<file path="src/rtl/btn_ctrl_pkg.sv">
// Shared constants for the push-button front end: default sizing and
// direction channel indices. Opposite directions occupy pairs (2k, 2k+1).
package btn_ctrl_pkg;

  localparam int unsigned DEFAULT_NUM_BTNS        = 32'd4;
  localparam int unsigned DEFAULT_DEBOUNCE_CYCLES = 32'd1000000;

  localparam int unsigned BTN_UP    = 32'd0;
  localparam int unsigned BTN_DOWN  = 32'd1;
  localparam int unsigned BTN_LEFT  = 32'd2;
  localparam int unsigned BTN_RIGHT = 32'd3;

  // Opposite channel of idx: the other member of its (2k, 2k+1) pair.
  function automatic int unsigned opp_idx(input int unsigned idx);
    return idx ^ 32'd1;
  endfunction

endpackage

</file>
<file path="src/rtl/btn_debounce.sv">
// One button channel: 2-flop synchroniser, counter debounce, debounced level
// and a one-cycle pulse on each accepted 0->1 transition.
module btn_debounce
  import btn_ctrl_pkg::*;
#(
  parameter int unsigned DEBOUNCE_CYCLES = DEFAULT_DEBOUNCE_CYCLES
) (
  input  logic clk,
  input  logic reset,
  input  logic btn_in,
  output logic btn_level,
  output logic btn_press
);

  localparam int unsigned      CNT_W    = $clog2(DEBOUNCE_CYCLES + 32'd1);
  localparam logic [CNT_W-1:0] CNT_LAST = CNT_W'(DEBOUNCE_CYCLES - 32'd1);

  logic             sync1_q, sync1_d;
  logic             sync2_q, sync2_d;
  logic [CNT_W-1:0] cnt_q, cnt_d;
  logic             level_q, level_d;
  logic             press_q, press_d;

  // Any cycle where the synchronised input matches the accepted level restarts the count.
  always_comb begin
    sync1_d = btn_in;
    sync2_d = sync1_q;
    cnt_d   = cnt_q;
    level_d = level_q;
    press_d = 1'b0;
    if (sync2_q == level_q) begin
      cnt_d = '0;
    end else if (cnt_q == CNT_LAST) begin
      level_d = sync2_q;
      cnt_d   = '0;
      press_d = sync2_q;
    end else begin
      cnt_d = cnt_q + CNT_W'(1);
    end
  end

  always_ff @(posedge clk or posedge reset) begin
    if (reset) begin
      sync1_q <= 1'b0;
      sync2_q <= 1'b0;
      cnt_q   <= '0;
      level_q <= 1'b0;
      press_q <= 1'b0;
    end else begin
      sync1_q <= sync1_d;
      sync2_q <= sync2_d;
      cnt_q   <= cnt_d;
      level_q <= level_d;
      press_q <= press_d;
    end
  end

  assign btn_level = level_q;
  assign btn_press = press_q;

endmodule

</file>
<file path="src/rtl/button_input_ctrl.sv">
// N-channel button front end with lowest-index-wins latched selection.
// Define REVERSE_BLOCK_EN to ignore presses of the current selection's opposite.
module button_input_ctrl
  import btn_ctrl_pkg::*;
#(
  parameter int unsigned NUM_BTNS        = DEFAULT_NUM_BTNS,
  parameter int unsigned DEBOUNCE_CYCLES = DEFAULT_DEBOUNCE_CYCLES
) (
  input  logic                clk,
  input  logic                reset,
  input  logic [NUM_BTNS-1:0] btn_in,
  output logic [NUM_BTNS-1:0] btn_level,
  output logic [NUM_BTNS-1:0] btn_press,
  output logic [NUM_BTNS-1:0] sel_onehot,
  output logic                sel_valid,
  output logic                sel_update
);

  logic [NUM_BTNS-1:0] level_s;
  logic [NUM_BTNS-1:0] press_s;
  logic [NUM_BTNS-1:0] blocked_s;
  logic [NUM_BTNS-1:0] eligible_s;
  logic [NUM_BTNS-1:0] winner_s;

  logic [NUM_BTNS-1:0] sel_onehot_q, sel_onehot_d;
  logic                sel_valid_q, sel_valid_d;
  logic                sel_update_q, sel_update_d;

  if (NUM_BTNS < 32'd1) begin : g_bad_num_btns
    $error("button_input_ctrl: NUM_BTNS must be >= 1");
  end
  if (DEBOUNCE_CYCLES < 32'd1) begin : g_bad_debounce
    $error("button_input_ctrl: DEBOUNCE_CYCLES must be >= 1");
  end

  for (genvar i = 0; i < NUM_BTNS; i++) begin : g_chan
    btn_debounce #(
      .DEBOUNCE_CYCLES(DEBOUNCE_CYCLES)
    ) u_debounce (
      .clk      (clk),
      .reset    (reset),
      .btn_in   (btn_in[i]),
      .btn_level(level_s[i]),
      .btn_press(press_s[i])
    );
  end

`ifdef REVERSE_BLOCK_EN
  if ((NUM_BTNS % 32'd2) != 32'd0) begin : g_bad_pairing
    $error("button_input_ctrl: NUM_BTNS must be even with REVERSE_BLOCK_EN");
  end
  // A channel is blocked while its pair partner is the current selection.
  for (genvar i = 0; i < NUM_BTNS; i++) begin : g_block
    assign blocked_s[i] = sel_onehot_q[opp_idx(i)];
  end
`else
  assign blocked_s = '0;
`endif

  assign eligible_s = press_s & ~blocked_s;
  // Two's-complement trick isolates the lowest set bit.
  assign winner_s   = eligible_s & (~eligible_s + NUM_BTNS'(1));

  // Latch the winner; releases and idle cycles leave the selection untouched.
  always_comb begin
    sel_onehot_d = sel_onehot_q;
    sel_valid_d  = sel_valid_q;
    sel_update_d = 1'b0;
    if (eligible_s != '0) begin
      sel_onehot_d = winner_s;
      sel_valid_d  = 1'b1;
      sel_update_d = 1'b1;
    end else begin
      sel_update_d = 1'b0;
    end
  end

  always_ff @(posedge clk or posedge reset) begin
    if (reset) begin
      sel_onehot_q <= '0;
      sel_valid_q  <= 1'b0;
      sel_update_q <= 1'b0;
    end else begin
      sel_onehot_q <= sel_onehot_d;
      sel_valid_q  <= sel_valid_d;
      sel_update_q <= sel_update_d;
    end
  end

  assign btn_level  = level_s;
  assign btn_press  = press_s;
  assign sel_onehot = sel_onehot_q;
  assign sel_valid  = sel_valid_q;
  assign sel_update = sel_update_q;

endmodule

</file>
<file path="config.mk">
export PLATFORM = ihp-sg13g2
export DESIGN_NAME = button_input_ctrl
export DESIGN_NICKNAME = d
export VERILOG_FILES = /design/src/rtl/btn_ctrl_pkg.sv /design/src/rtl/btn_debounce.sv /design/src/rtl/button_input_ctrl.sv
export SDC_FILE = /design/constraint.sdc
export NUM_CORES = 1
export LEC_CHECK = 0
export BUFFER_PORTS_ARGS = -buffer_cell sg13g2_buf_2
export CORE_MARGIN = 20
export CORE_UTILIZATION = 55
export DETAILED_ROUTE_END_ITERATION = 6
export PLACE_DENSITY = 0.8
export SYNTH_ARGS = -nofsm -noshare
export SYNTH_HDL_FRONTEND = slang
export SYNTH_SLANG_ARGS = --single-unit
</file>
<file path="constraint.sdc">
create_clock -name clk -period 4.1 [get_ports clk]
set_input_delay 1.23 -clock clk [delete_from_list [all_inputs] [get_ports clk]]
set_output_delay 1.23 -clock clk [all_outputs]
set_load 0.02 [all_outputs]
</file>
Word-level counts from Yosys, hierarchy flattened:

Index checks and enable logic that the tools add are counted.

* input bits: 6
* output and inout port bits: 14
* register bits after elaboration: 102

* bitwise logic cells: 6
* reduce and logical (&&, ||, !) cells: 5
* equal/unequal tests: 8
* muxes and demuxes: 17
* $add $sub $neg: 5

Operators by type and width (count)
* $mux W20: 8
* $add A20 B1 Y20 const B: 4
* $eq A20 B20 Y1 const B: 4
* $mux W1: 9
* $reduce_and A2 Y1: 4
* $add A4 B1 Y4 const B: 1
* $and A4 B4 Y4: 1
* $eq A1 B1 Y1: 4
* $not A1 Y1: 4
* $not A4 Y4: 1
* $reduce_bool A4 Y1: 1

Logic depth before layout (Yosys ltp):

Gate-level depths: netlist of run 1.

* depth in word-level cells: 3
* gate-level depth with buffers: 7

By module:

From an unflattened synthesis of run 1, not the netlist that was laid out.

* cells, all modules: 490
* area, all modules: 9019.4 um^2

By module, submodules not included
* btn_debounce: times used 4, area an instance 2144.6 um^2, sequential area each 1175.7 um^2, cells an instance 117
* button_input_ctrl: times used 1, area an instance 440.9 um^2, sequential area each 293.9 um^2, cells an instance 22

Least setup slack after synthesis of run 1:

Ideal clock, no wire load.

* path kind: reg2out
* from: register g_chan[0].u_debounce.press_q
* to: output btn_press[0]
* stages on the path, launching flop included: 2
* data arrival time: 0.324 ns
* data required time: 2.870 ns
* path slack: 2.546 ns
* path through: dfrbpq_1 buf_1

RTL lines
* start: declaration: RTL line btn_debounce.sv:22 `logic press_q, press_d;`
* start signal: assignment: RTL line btn_debounce.sv:54 `press_q <= press_d;`
* end: declaration: RTL line button_input_ctrl.sv:13 `output logic [NUM_BTNS-1:0] btn_press,`

No word-level cell between the ends.

==> results.py, run 1 <==
metrics = {
    "worst_setup_path": {
        "endpoint_kind": "async pin",
        "crit_slowest_cell": "buf_1",
        "start_kind": "input port",
        "crit_type": "input port to async pin",
        "path_max_fanout": 8,
        "critPathMostFrequentCell": "buf_1",
        "cp.arrival_ns": 2.25,
        "crit_chain": "buf_2 -> inv_1 -> buf_2 -> buf_1 -> buf_1 -> buf_1",
        "cp.required_ns": 4.26,
        "cp_slowest_stage_delay_ns": 0.25,
    },
    "clocking": {
        "cts_setup_buffers": 0,
        "cts_root_buf": "buf_4",
        "post_cts_resized": 0,
        "cts_max_level": 4,
        "holdBufCountCts": 0,
        "clock_sinks": 102,
        "clock_latency_ns": 0.34,
        "cts_tree": "built",
        "cts_buffers": 17,
        "clkTransAtPathRegs_ns": 0.04,
        "cts_max_path_buffers": 2,
    },
    "synth": {
        "syn_area_mm2": 0.008693,
        "yosys_warnings": 1,
        "avgSynthCellArea_um2": 19.06,
        "synth_nets": 462,
        "yosysSeqAreaShare_pct": 57.48,
        "syn_inst": 456,
        "synth-seq-cells": 102,
        "synthDistinctLibCells": 29,
    },
    "layout": {
        "fillCellCount": 732,
        "layout.nets": 491,
        "antenna_cells": 0,
        "stdcell_count": 493,
        "multiInputGateArea_mm2": 0.003275,
        "areaGrowthSynthToFinish_pct": 5.281,
        "drive_above_1_share_pct": 9.533,
        "design_area_mm2": 0.009152,
        "seqCellArea_mm2": 0.004997,
    },
    "run_status": {
        "violations": "fanout limit",
        "status": "finished with violations",
    },
    "power_and_ir_drop": {
        "ir_worst_vdd_v": 0.002095,
        "powerDensity_mw_per_mm2": 211.5,
        "power_leakage_uw": 0.4259,
        "power_uw": 1936,
    },
    "route": {
        "vias": 3081,
        "drt_iter0_markers": 146,
        "routed_wl_um": 11530,
        "metal4_length_um": 212,
        "routedWlPerCell_um": 23.38,
        "via_per_inst": 6.249,
        "wl_metal2_um": 6472,
        "drcViolationCount": 0,
        "wl_metal3_um": 4841,
        "routed.top_layer": "Metal4",
        "detail-route-antenna-nets": 0,
        "firstDrtPassIters": 4,
    },
    "timing": {
        "max_freq_ghz": 0.4782,
        "finalCritPeriodShare_pct": 51.01,
        "max-slew-margin-rel_pct": 78.49,
        "slew_viol_final": 0,
        "setup_viol": 0,
        "setup_tns_ns": 0,
        "layout_min_cycle_time_ns": 2.091,
        "worst_slew_pin_slew_ns": 0.5393,
        "hold_violations": 0,
        "layout_setup_ws_ns": 2.009,
        "drv_fanout": 1,
        "skew_ns": 0.005150,
        "rsz0062_at_grt": "no",
    },
    "place": {
        "pre_cts_slack_ns": 1.636,
        "routabilityCongestion": 0.4981,
        "place_hpwl_um": 8476,
        "placed_area_mm2": 0.008705,
        "dp.cells": 466,
        "numPortBuffers": 19,
    },
    "job": {
        "drv_cap": 0,
    },
    "global_routing": {
        "grt_usage_pct": 5.935,
        "grt_pass1_wl_um": 19380,
        "grt_overflow_total": 0,
        "first_global_vias": 3256,
        "antenna_found_initial": 0,
        "grt_max_degree": 17,
    },
    "die": {
        "initial_core_util_pct": 57.36,
        "die_x_um": 165.7,
        "num_rows": 32,
        "n_tap_cell": 0,
        "die_h_um": 165.7,
        "ioPinCount": 20,
        "dieArea_mm2": 0.02746,
        "core_area_mm2": 0.01515,
    },
    "worst_hold_path": {
        "hold_class": "flip-flop to flip-flop",
    },
}
-- Yosys cell counts --
cell type / count / area [um2]
nand4_1: 21 / 228.6
mux2_1: 3 / 54.43
and2_1: 10 / 90.72
nor3_1: 11 / 99.79
buf_4: 5 / 72.58
dfrbpq_1: 102 / 4997
nor4_1: 7 / 76.20
nor3_2: 4 / 65.32
nor2_1: 76 / 551.6
nand3_1: 30 / 272.2
inv_1: 17 / 92.53
buf_8: 3 / 70.76
nor4_2: 4 / 87.09
a21oi_1: 2 / 18.14
o21ai_1: 1 / 9.072
nand2b_1: 6 / 54.43
buf_1: 18 / 130.6
nand2_1: 24 / 174.2
buf_2: 6 / 54.43
and4_1: 8 / 116.1
or4_1: 5 / 72.58
a22oi_1: 1 / 10.85
nor2_2: 2 / 21.77
or2_1: 2 / 18.14
xnor2_1: 28 / 406.4
and3_1: 5 / 63.50
a21o_1: 2 / 25.40
nor2b_1: 2 / 18.14
xor2_1: 51 / 740.3
-- routing by layer --
layer | vias to the layer above | global-route usage (%)
Metal3 | 49 | 9.060
Metal4 | 0 | 0.06496
Metal2 | 1386 | 15.36
Metal1 | 1646 | -
Metal5 | - | 0
-- power breakdown --
group	switching [uW]	total (uW)	internal, uW
registers	8.23	1360	1360
logic	23.6	34.2	10.5
clock network	236	538	302
-- flip-flops by register name (all words and copies together) (netlist names) --
signal                       cells
sel_onehot                       4
g_chan.u_debounce.cnt_q         80
sel_update                       1
g_chan.u_debounce.sync2_q        4
g_chan.u_debounce.btn_press      4
sel_valid                        1
g_chan.u_debounce.btn_level      4
g_chan.u_debounce.sync1_q        4
-- kinds of logic after synthesis --
kind of cell / count (synthesis) / synth area share, %
xor+xnor: 79 / 13.19
buf+inv: 49 / 4.842
compound gates: 6 / 0.7301
simple gates: 217 / 23.13
mux: 3 / 0.6262
flops: 102 / 57.48
-- critical path, delay by kind of cell --
kind,cells,cell delay (ns)
buffers and inverters,6,1.02
-- cell usage in the layout (no fill, tap or decap) --
master | Yosys | routed
nor3_1 | 11 | 11
and4_1 | 8 | 8
buf_2 | 6 | 20
nor4_2 | 4 | 4
buf_8 | 3 | 16
nor4_1 | 7 | 7
a22oi_1 | 1 | 1
buf_4 | 5 | 1
buf_1 | 18 | 22
nor2b_1 | 2 | 2
a21oi_1 | 2 | 2
dfrbpq_1 | 102 | 102
mux2_1 | 3 | 3
nand2b_1 | 6 | 6
nor3_2 | 4 | 4
nand2_1 | 24 | 24
xor2_1 | 51 | 51
and2_1 | 10 | 10
o21ai_1 | 1 | 1
xnor2_1 | 28 | 28
and3_1 | 5 | 5
nor2_1 | 76 | 76
inv_1 | 17 | 27
or4_1 | 5 | 5
nand4_1 | 21 | 21
or2_1 | 2 | 2
a21o_1 | 2 | 2
nor2_2 | 2 | 2
nand3_1 | 30 | 30
-- area by class of cell --
class                   instances  area share (%)
flip-flops and latches        102           54.60
multi-input cells             305           35.79
clock buffers                  17           4.282
repair buffers                 42           3.727
inverters                      17           1.011
clock inverters                10          0.5948
-- final timing paths --
check                                                          from  cells after the start                                        to  slack, ns
max                                                           reset                      6                 sel_onehot[2]$_DFFE_PP0P_       2.01
min                          g_chan[3].u_debounce.sync1_q$_DFF_PP0_                      0    g_chan[3].u_debounce.sync2_q$_DFF_PP0_       0.19
max reg2reg                 g_chan[0].u_debounce.cnt_q[0]$_DFF_PP0_                      5  g_chan[0].u_debounce.cnt_q[14]$_DFF_PP0_       2.67
min reg2reg                  g_chan[3].u_debounce.sync1_q$_DFF_PP0_                      0    g_chan[3].u_debounce.sync2_q$_DFF_PP0_       0.19
max in group clk           g_chan[0].u_debounce.btn_press$_DFF_PP0_                      1                              btn_press[0]       2.13
min in group asynchronous                                     reset                      2   g_chan[0].u_debounce.cnt_q[1]$_DFF_PP0_       1.17
-- per-stage QoR --
step                      hold slack [ns]  util [%]
after floorplan                    0.1836         -
after global placement             0.1849     57.45
after detailed placement           0.1856     57.45
after CTS                          0.1946     60.39
after global routing               0.1979     60.39
final                              0.1944     60.39
No activity file was read; power rests on OpenSTA's default activity.
==> inputs of run 2 (changes only) <==
--- a/config.mk
+++ b/config.mk
@@ -7,9 +7,9 @@
 export LEC_CHECK = 0
 export BUFFER_PORTS_ARGS = -buffer_cell sg13g2_buf_2
 export CORE_MARGIN = 20
-export CORE_UTILIZATION = 55
+export CORE_UTILIZATION = 54
 export DETAILED_ROUTE_END_ITERATION = 6
-export PLACE_DENSITY = 0.8
+export PLACE_DENSITY = 0.82
 export SYNTH_ARGS = -nofsm -noshare
 export SYNTH_HDL_FRONTEND = slang
 export SYNTH_SLANG_ARGS = --single-unit
==> constraint.sdc (replaced) <==
create_clock -name clk -period 1.9 [get_ports clk]
set_input_delay 0.57 -clock clk [delete_from_list [all_inputs] [get_ports clk]]
set_output_delay 0.57 -clock clk [all_outputs]
set_load 0.02 [all_outputs]
==> run 2 against run 1 <==
Highest routed layer unchanged; the run still ends with fanout limit unresolved; critical path type is now flip-flop to flip-flop; critical path depth is 1 lower; cell area is 0.36% higher; wire length is 0.94% lower; clock skew is 0.0011 ns lower; hold slack worse by 0.00070 ns; largest cell class unchanged; first-iteration DRC count is 15% higher.
==> results.py, run 2 (synthesized netlist as in run 1, its figures left out) <==
metrics = {
    "run_status": {
        "status": "finished with violations",
        "violations": "fanout limit",
    },
    "place": {
        "placed_area_mm2": 0.008738,
        "routabilityCongestion": 0.5012,
        "place_hpwl_um": 8370,
        "numPortBuffers": 19,
    },
    "global_routing": {
        "grt_pass1_wl_um": 19070,
        "grt_usage_pct": 5.735,
        "grt_overflow_total": 0,
        "grt_max_degree": 17,
        "antenna_found_initial": 0,
        "first_global_vias": 3137,
    },
    "timing": {
        "hold_slack_ns": 0.1937,
        "max-slew-margin-rel_pct": 81.93,
        "layout_min_cycle_time_ns": 1.456,
        "finalCritPeriodShare_pct": 76.63,
        "hold_violations": 0,
        "drv_fanout": 1,
        "worst_slew_pin_slew_ns": 0.4530,
        "setup_tns_ns": 0,
        "rsz0062_at_grt": "no",
        "slew_viol_final": 0,
        "max_freq_ghz": 0.6868,
        "setup_viol": 0,
        "skew_ns": 0.004037,
    },
    "die": {
        "die_x_um": 166.9,
        "die_h_um": 166.9,
        "initial_core_util_pct": 56.93,
        "ioPinCount": 20,
        "num_rows": 32,
        "dieArea_mm2": 0.02785,
        "core_area_mm2": 0.01527,
        "n_tap_cell": 0,
    },
    "layout": {
        "design_area_mm2": 0.009184,
        "regMostFlops": "g_chan.u_debounce.cnt_q",
        "mostFrequentLayoutCell": "dfrbpq_1",
        "drive_above_1_share_pct": 9.859,
        "antenna_cells": 0,
        "layout.nets": 495,
        "largest_reg_flops": 80,
        "final_cell_mix": "dfrbpq_1 (102), nor2_1 (76), xor2_1 (51)",
        "areaGrowthSynthToFinish_pct": 5.656,
    },
    "route": {
        "routed_wl_um": 11420,
        "wl_metal2_um": 6679,
        "via_per_inst": 6.185,
        "wl_metal3_um": 4611,
        "drcViolationCount": 0,
        "firstDrtPassIters": 4,
        "drt_iter0_markers": 168,
        "metal4_length_um": 127,
        "vias": 3074,
        "detail-route-antenna-nets": 0,
        "routedWlPerCell_um": 22.97,
    },
    "clocking": {
        "post_cts_resized": 0,
        "clock_latency_ns": 0.33,
        "cts_max_path_buffers": 2,
        "cts_tree": "built",
        "cts_root_buf": "buf_4",
        "clkTransAtPathRegs_ns": 0.04,
        "cts_setup_buffers": 0,
        "clock_sinks": 102,
        "cts_max_level": 4,
        "cts_buffers": 17,
        "holdBufCountCts": 0,
    },
    "worst_setup_path": {
        "cp.arrival_ns": 1.67,
        "endpoint_kind": "flip-flop",
        "path_max_fanout": 6,
        "cp.required_ns": 2.11,
        "crit_type": "flip-flop to flip-flop",
        "start_kind": "flip-flop",
        "critPathLaunch": "g_chan[0].u_debounce.cnt_q[0]$_DFF_PP0_",
        "timing.rr.start": "g_chan[0].u_debounce.cnt_q[0]$_DFF_PP0_",
    },
    "job": {
        "drv_cap": 0,
    },
    "power_and_ir_drop": {
        "ir_worst_vdd_v": 0.007798,
        "power_leakage_uw": 0.4248,
        "powerDensity_mw_per_mm2": 454.8,
    },
    "worst_hold_path": {
        "min_from": "g_chan[3].u_debounce.sync1_q$_DFF_PP0_",
        "hold_class": "flip-flop to flip-flop",
    },
}
[run 2: cell types whose count changed in the layout (fill, tap and decap cells not counted), sizes merged]
cell	change
buf	+4
[run 2: stage by stage]
| stage | power [uW] | std cells | worst slack [ns] | util [%] |
|---|---|---|---|---|
| 2_1_floorplan | 3033 | 456 | 0.2300 | - |
| 3_3_place_gp | 3048 | 470 | 0.5496 | 57.22 |
| 3_5_place_dp | 3052 | 470 | 0.4863 | 57.22 |
| 4_1_cts | 4200 | 497 | 0.4637 | 60.15 |
| 5_1_grt | 4286 | 497 | 0.3537 | 60.15 |
| 6_report | 4177 | 497 | 0.4440 | 60.15 |
[run 2: critical path: stages, from the launching register on]
cell and delay, ns:
dfrbpq_1 0.24, nand4_1 0.38, nor4_2 0.32, nand4_1 0.19
xor2_1 0.14, nor2_2 0.06
[run 2: layer usage]
layer   share of wire [%]  track usage, %
Metal4                1.1               0
Metal3                 40           8.222
Metal5                  0               0
Metal2                 58           15.59
[run 2: area by class of cell]
cell class	count	area (um2)
clock inverter	10	54.43
multi-input combinational	305	3275
clock buffer	17	391.9
timing repair buffer	46	372.0
inverter	17	94.35
sequential	102	4997
fill	776	6086
[run 2: where the power goes]
part           switching (uW)  internal, uW
logic                    52.4          24.2
clock network             506           651
registers                17.9          2930
[run 2: worst paths after layout]
check,cells past startpoint,slack (ns),endpoint
max in group asynchronous,4,0.94,g_chan[2].u_debounce.sync2_q$_DFF_PP0_
min reg2reg,0,0.19,g_chan[3].u_debounce.sync2_q$_DFF_PP0_
min in group asynchronous,2,0.51,g_chan[1].u_debounce.cnt_q[3]$_DFF_PP0_
max reg2reg,5,0.44,g_chan[0].u_debounce.cnt_q[14]$_DFF_PP0_
min,0,0.19,g_chan[3].u_debounce.sync2_q$_DFF_PP0_
max,5,0.44,g_chan[0].u_debounce.cnt_q[14]$_DFF_PP0_
==> inputs of run 3 (changes only) <==
==> constraint.sdc (replaced) <==
create_clock -name clk -period 1.2 [get_ports clk]
set_input_delay 0.36 -clock clk [delete_from_list [all_inputs] [get_ports clk]]
set_output_delay 0.36 -clock clk [all_outputs]
set_load 0.02 [all_outputs]
==> run 3 against run 2 <==
The run still ends with fanout limit unresolved; non-clock buffer count grew 23; power grew 59%; die area is the same; wire length grew 3.6%; critical path type unchanged; combinational power grew 85%; clock skew is essentially flat; hold slack lost 0.083 ns; setup slack lost 0.38 ns; largest power group unchanged; via count grew 3.9%; clock power grew 59%; clock-buffer cell count is the same; cell area grew 3.0%.
==> results.py, run 3 (synthesized netlist as in run 1, its figures left out) <==
metrics = {
    "place": {
        "routabilityCongestion": 0.5073,
        "numPortBuffers": 19,
        "pre_cts_slack_ns": 0.01452,
        "dp.cells": 491,
        "place_hpwl_um": 8603,
    },
    "route": {
        "vias": 3194,
        "via_per_inst": 6.142,
        "routed_wl_um": 11830,
        "detail-route-antenna-nets": 0,
        "firstDrtPassIters": 4,
        "drcViolationCount": 0,
        "routedWlPerCell_um": 22.75,
        "drt_iter0_markers": 222,
    },
    "die": {
        "n_tap_cell": 0,
        "die_h_um": 166.9,
        "dieArea_mm2": 0.02785,
        "ioPinCount": 20,
        "initial_core_util_pct": 56.93,
        "core_area_mm2": 0.01527,
        "num_rows": 32,
        "die_x_um": 166.9,
    },
    "layout": {
        "antenna_cells": 0,
        "layout.nets": 518,
        "areaGrowthSynthToFinish_pct": 8.787,
        "largest_reg_flops": 80,
        "drive_above_1_share_pct": 14.62,
        "final_cell_mix": "dfrbpq_1 (97), nor2_1 (76), xor2_1 (51)",
        "mostFrequentLayoutCell": "dfrbpq_1",
        "regMostFlops": "g_chan.u_debounce.cnt_q",
        "stdcell_count": 520,
    },
    "job": {
        "drv_cap": 0,
    },
    "power_and_ir_drop": {
        "powerDensity_mw_per_mm2": 701.4,
        "power_leakage_uw": 0.4130,
        "ir_worst_vdd_v": 0.007541,
    },
    "global_routing": {
        "grt_usage_pct": 6.002,
        "antenna_found_initial": 0,
        "grt_overflow_total": 0,
        "first_global_vias": 3308,
        "grt_max_degree": 17,
        "grt_pass1_wl_um": 20010,
    },
    "worst_setup_path": {
        "start_kind": "flip-flop",
        "path_max_fanout": 4,
        "cp.arrival_ns": 1.36,
        "endpoint_kind": "flip-flop",
        "crit_type": "flip-flop to flip-flop",
        "cp.required_ns": 1.42,
    },
    "timing": {
        "max-slew-margin-rel_pct": 87.25,
        "skew_ns": 0.004156,
        "layout_min_cycle_time_ns": 1.140,
        "drv_fanout": 1,
        "slew_viol_final": 0,
        "layout_setup_ws_ns": 0.05976,
        "worst_slew_pin_slew_ns": 0.3197,
        "setup_tns_ns": 0,
        "finalCritPeriodShare_pct": 95.02,
        "setup_viol": 0,
        "max_freq_ghz": 0.8770,
        "hold_violations": 0,
        "hold_slack_ns": 0.1107,
        "rsz0062_at_grt": "yes",
    },
    "clocking": {
        "clkTransAtPathRegs_ns": 0.04,
        "cts_tree": "built",
        "clock_sinks": 102,
        "cts_root_buf": "buf_4",
        "cts_buffers": 17,
        "clock_latency_ns": 0.33,
        "cts_max_path_buffers": 2,
        "cts_max_level": 4,
    },
    "run_status": {
        "status": "finished with violations",
        "violations": "fanout limit",
    },
    "worst_hold_path": {
        "hold_class": "input port to flip-flop",
    },
}
run 3: cell types whose count changed in the layout (fill, tap and decap cells not counted), moves of 2 or more:
cell	delta
buf_2	+14
dfrbpq_2	+5
buf_1	+6
buf_8	+2
dfrbpq_1	-5
run 3: final timing paths:
kind	from	to	slack [ns]	cells after the start
max in group asynchronous	reset	g_chan[3].u_debounce.cnt_q[11]$_DFF_PP0_	0.54	4
min in group asynchronous	reset	g_chan[1].u_debounce.cnt_q[17]$_DFF_PP0_	0.34	3
setup / recovery	g_chan[3].u_debounce.cnt_q[13]$_DFF_PP0_	g_chan[3].u_debounce.btn_level$_DFFE_PP0P_	0.06	4
setup reg to reg	g_chan[3].u_debounce.cnt_q[13]$_DFF_PP0_	g_chan[3].u_debounce.btn_level$_DFFE_PP0P_	0.06	4
hold / removal	btn_in[3]	g_chan[3].u_debounce.sync1_q$_DFF_PP0_	0.11	1
hold reg to reg	g_chan[1].u_debounce.sync1_q$_DFF_PP0_	g_chan[1].u_debounce.sync2_q$_DFF_PP0_	0.19	0
run 3: what timing repair did:
| item | in CTS | in global routing |
|---|---|---|
| gates resized for setup | 1 | 13 |
| pin swaps | 0 | 15 |
| setup buffers | 0 | 2 |
| hold buffers | 0 | 0 |
| endpoints found under the setup margin | 1 | 33 |
run 3: where the power goes:
group / total (uW) / internal (uW) / switching, uW
Combinational: 142 / 50.2 / 91.9
Clock: 1840 / 1030 / 804
Sequential: 4660 / 4630 / 22.1
Total: 6630 / 5710 / 918
run 3: stage by stage:
stage               utilization (%)  cell area, um2  total power (uW)
finish                        61.93            9457              6633
global route                  61.93            9457              6816
CTS                           61.53            9395              6668
detailed placement            58.59            8947              4846
global placement              58.59            8947              4839
floorplan                         -            8698              4798
run 3: layout make-up:
type | instances | area [um2]
Multi-Input combinational cell | 305 | 3302
Sequential cell | 102 | 5006
Fill cell | 751 | 5813
Clock inverter | 10 | 54.43
Clock buffer | 17 | 391.9
Inverter | 17 | 97.98
Timing Repair Buffer | 69 | 604.2
run 3: worst max-delay path, cell delays in order, from the launching register on:
cell and delay, ns:
dfrbpq_1 0.21, or4_1 0.21, nor4_1 0.20, and3_1 0.23, mux2_1 0.18
run 3: metal layers:
metal | track usage, % | up-vias | routed length, um
Metal1 | - | 1708 | -
Metal2 | 16.45 | 1437 | 7011
Metal3 | 8.506 | 49 | 4602
Metal4 | 0 | 0 | 214
Metal5 | 0 | - | 0
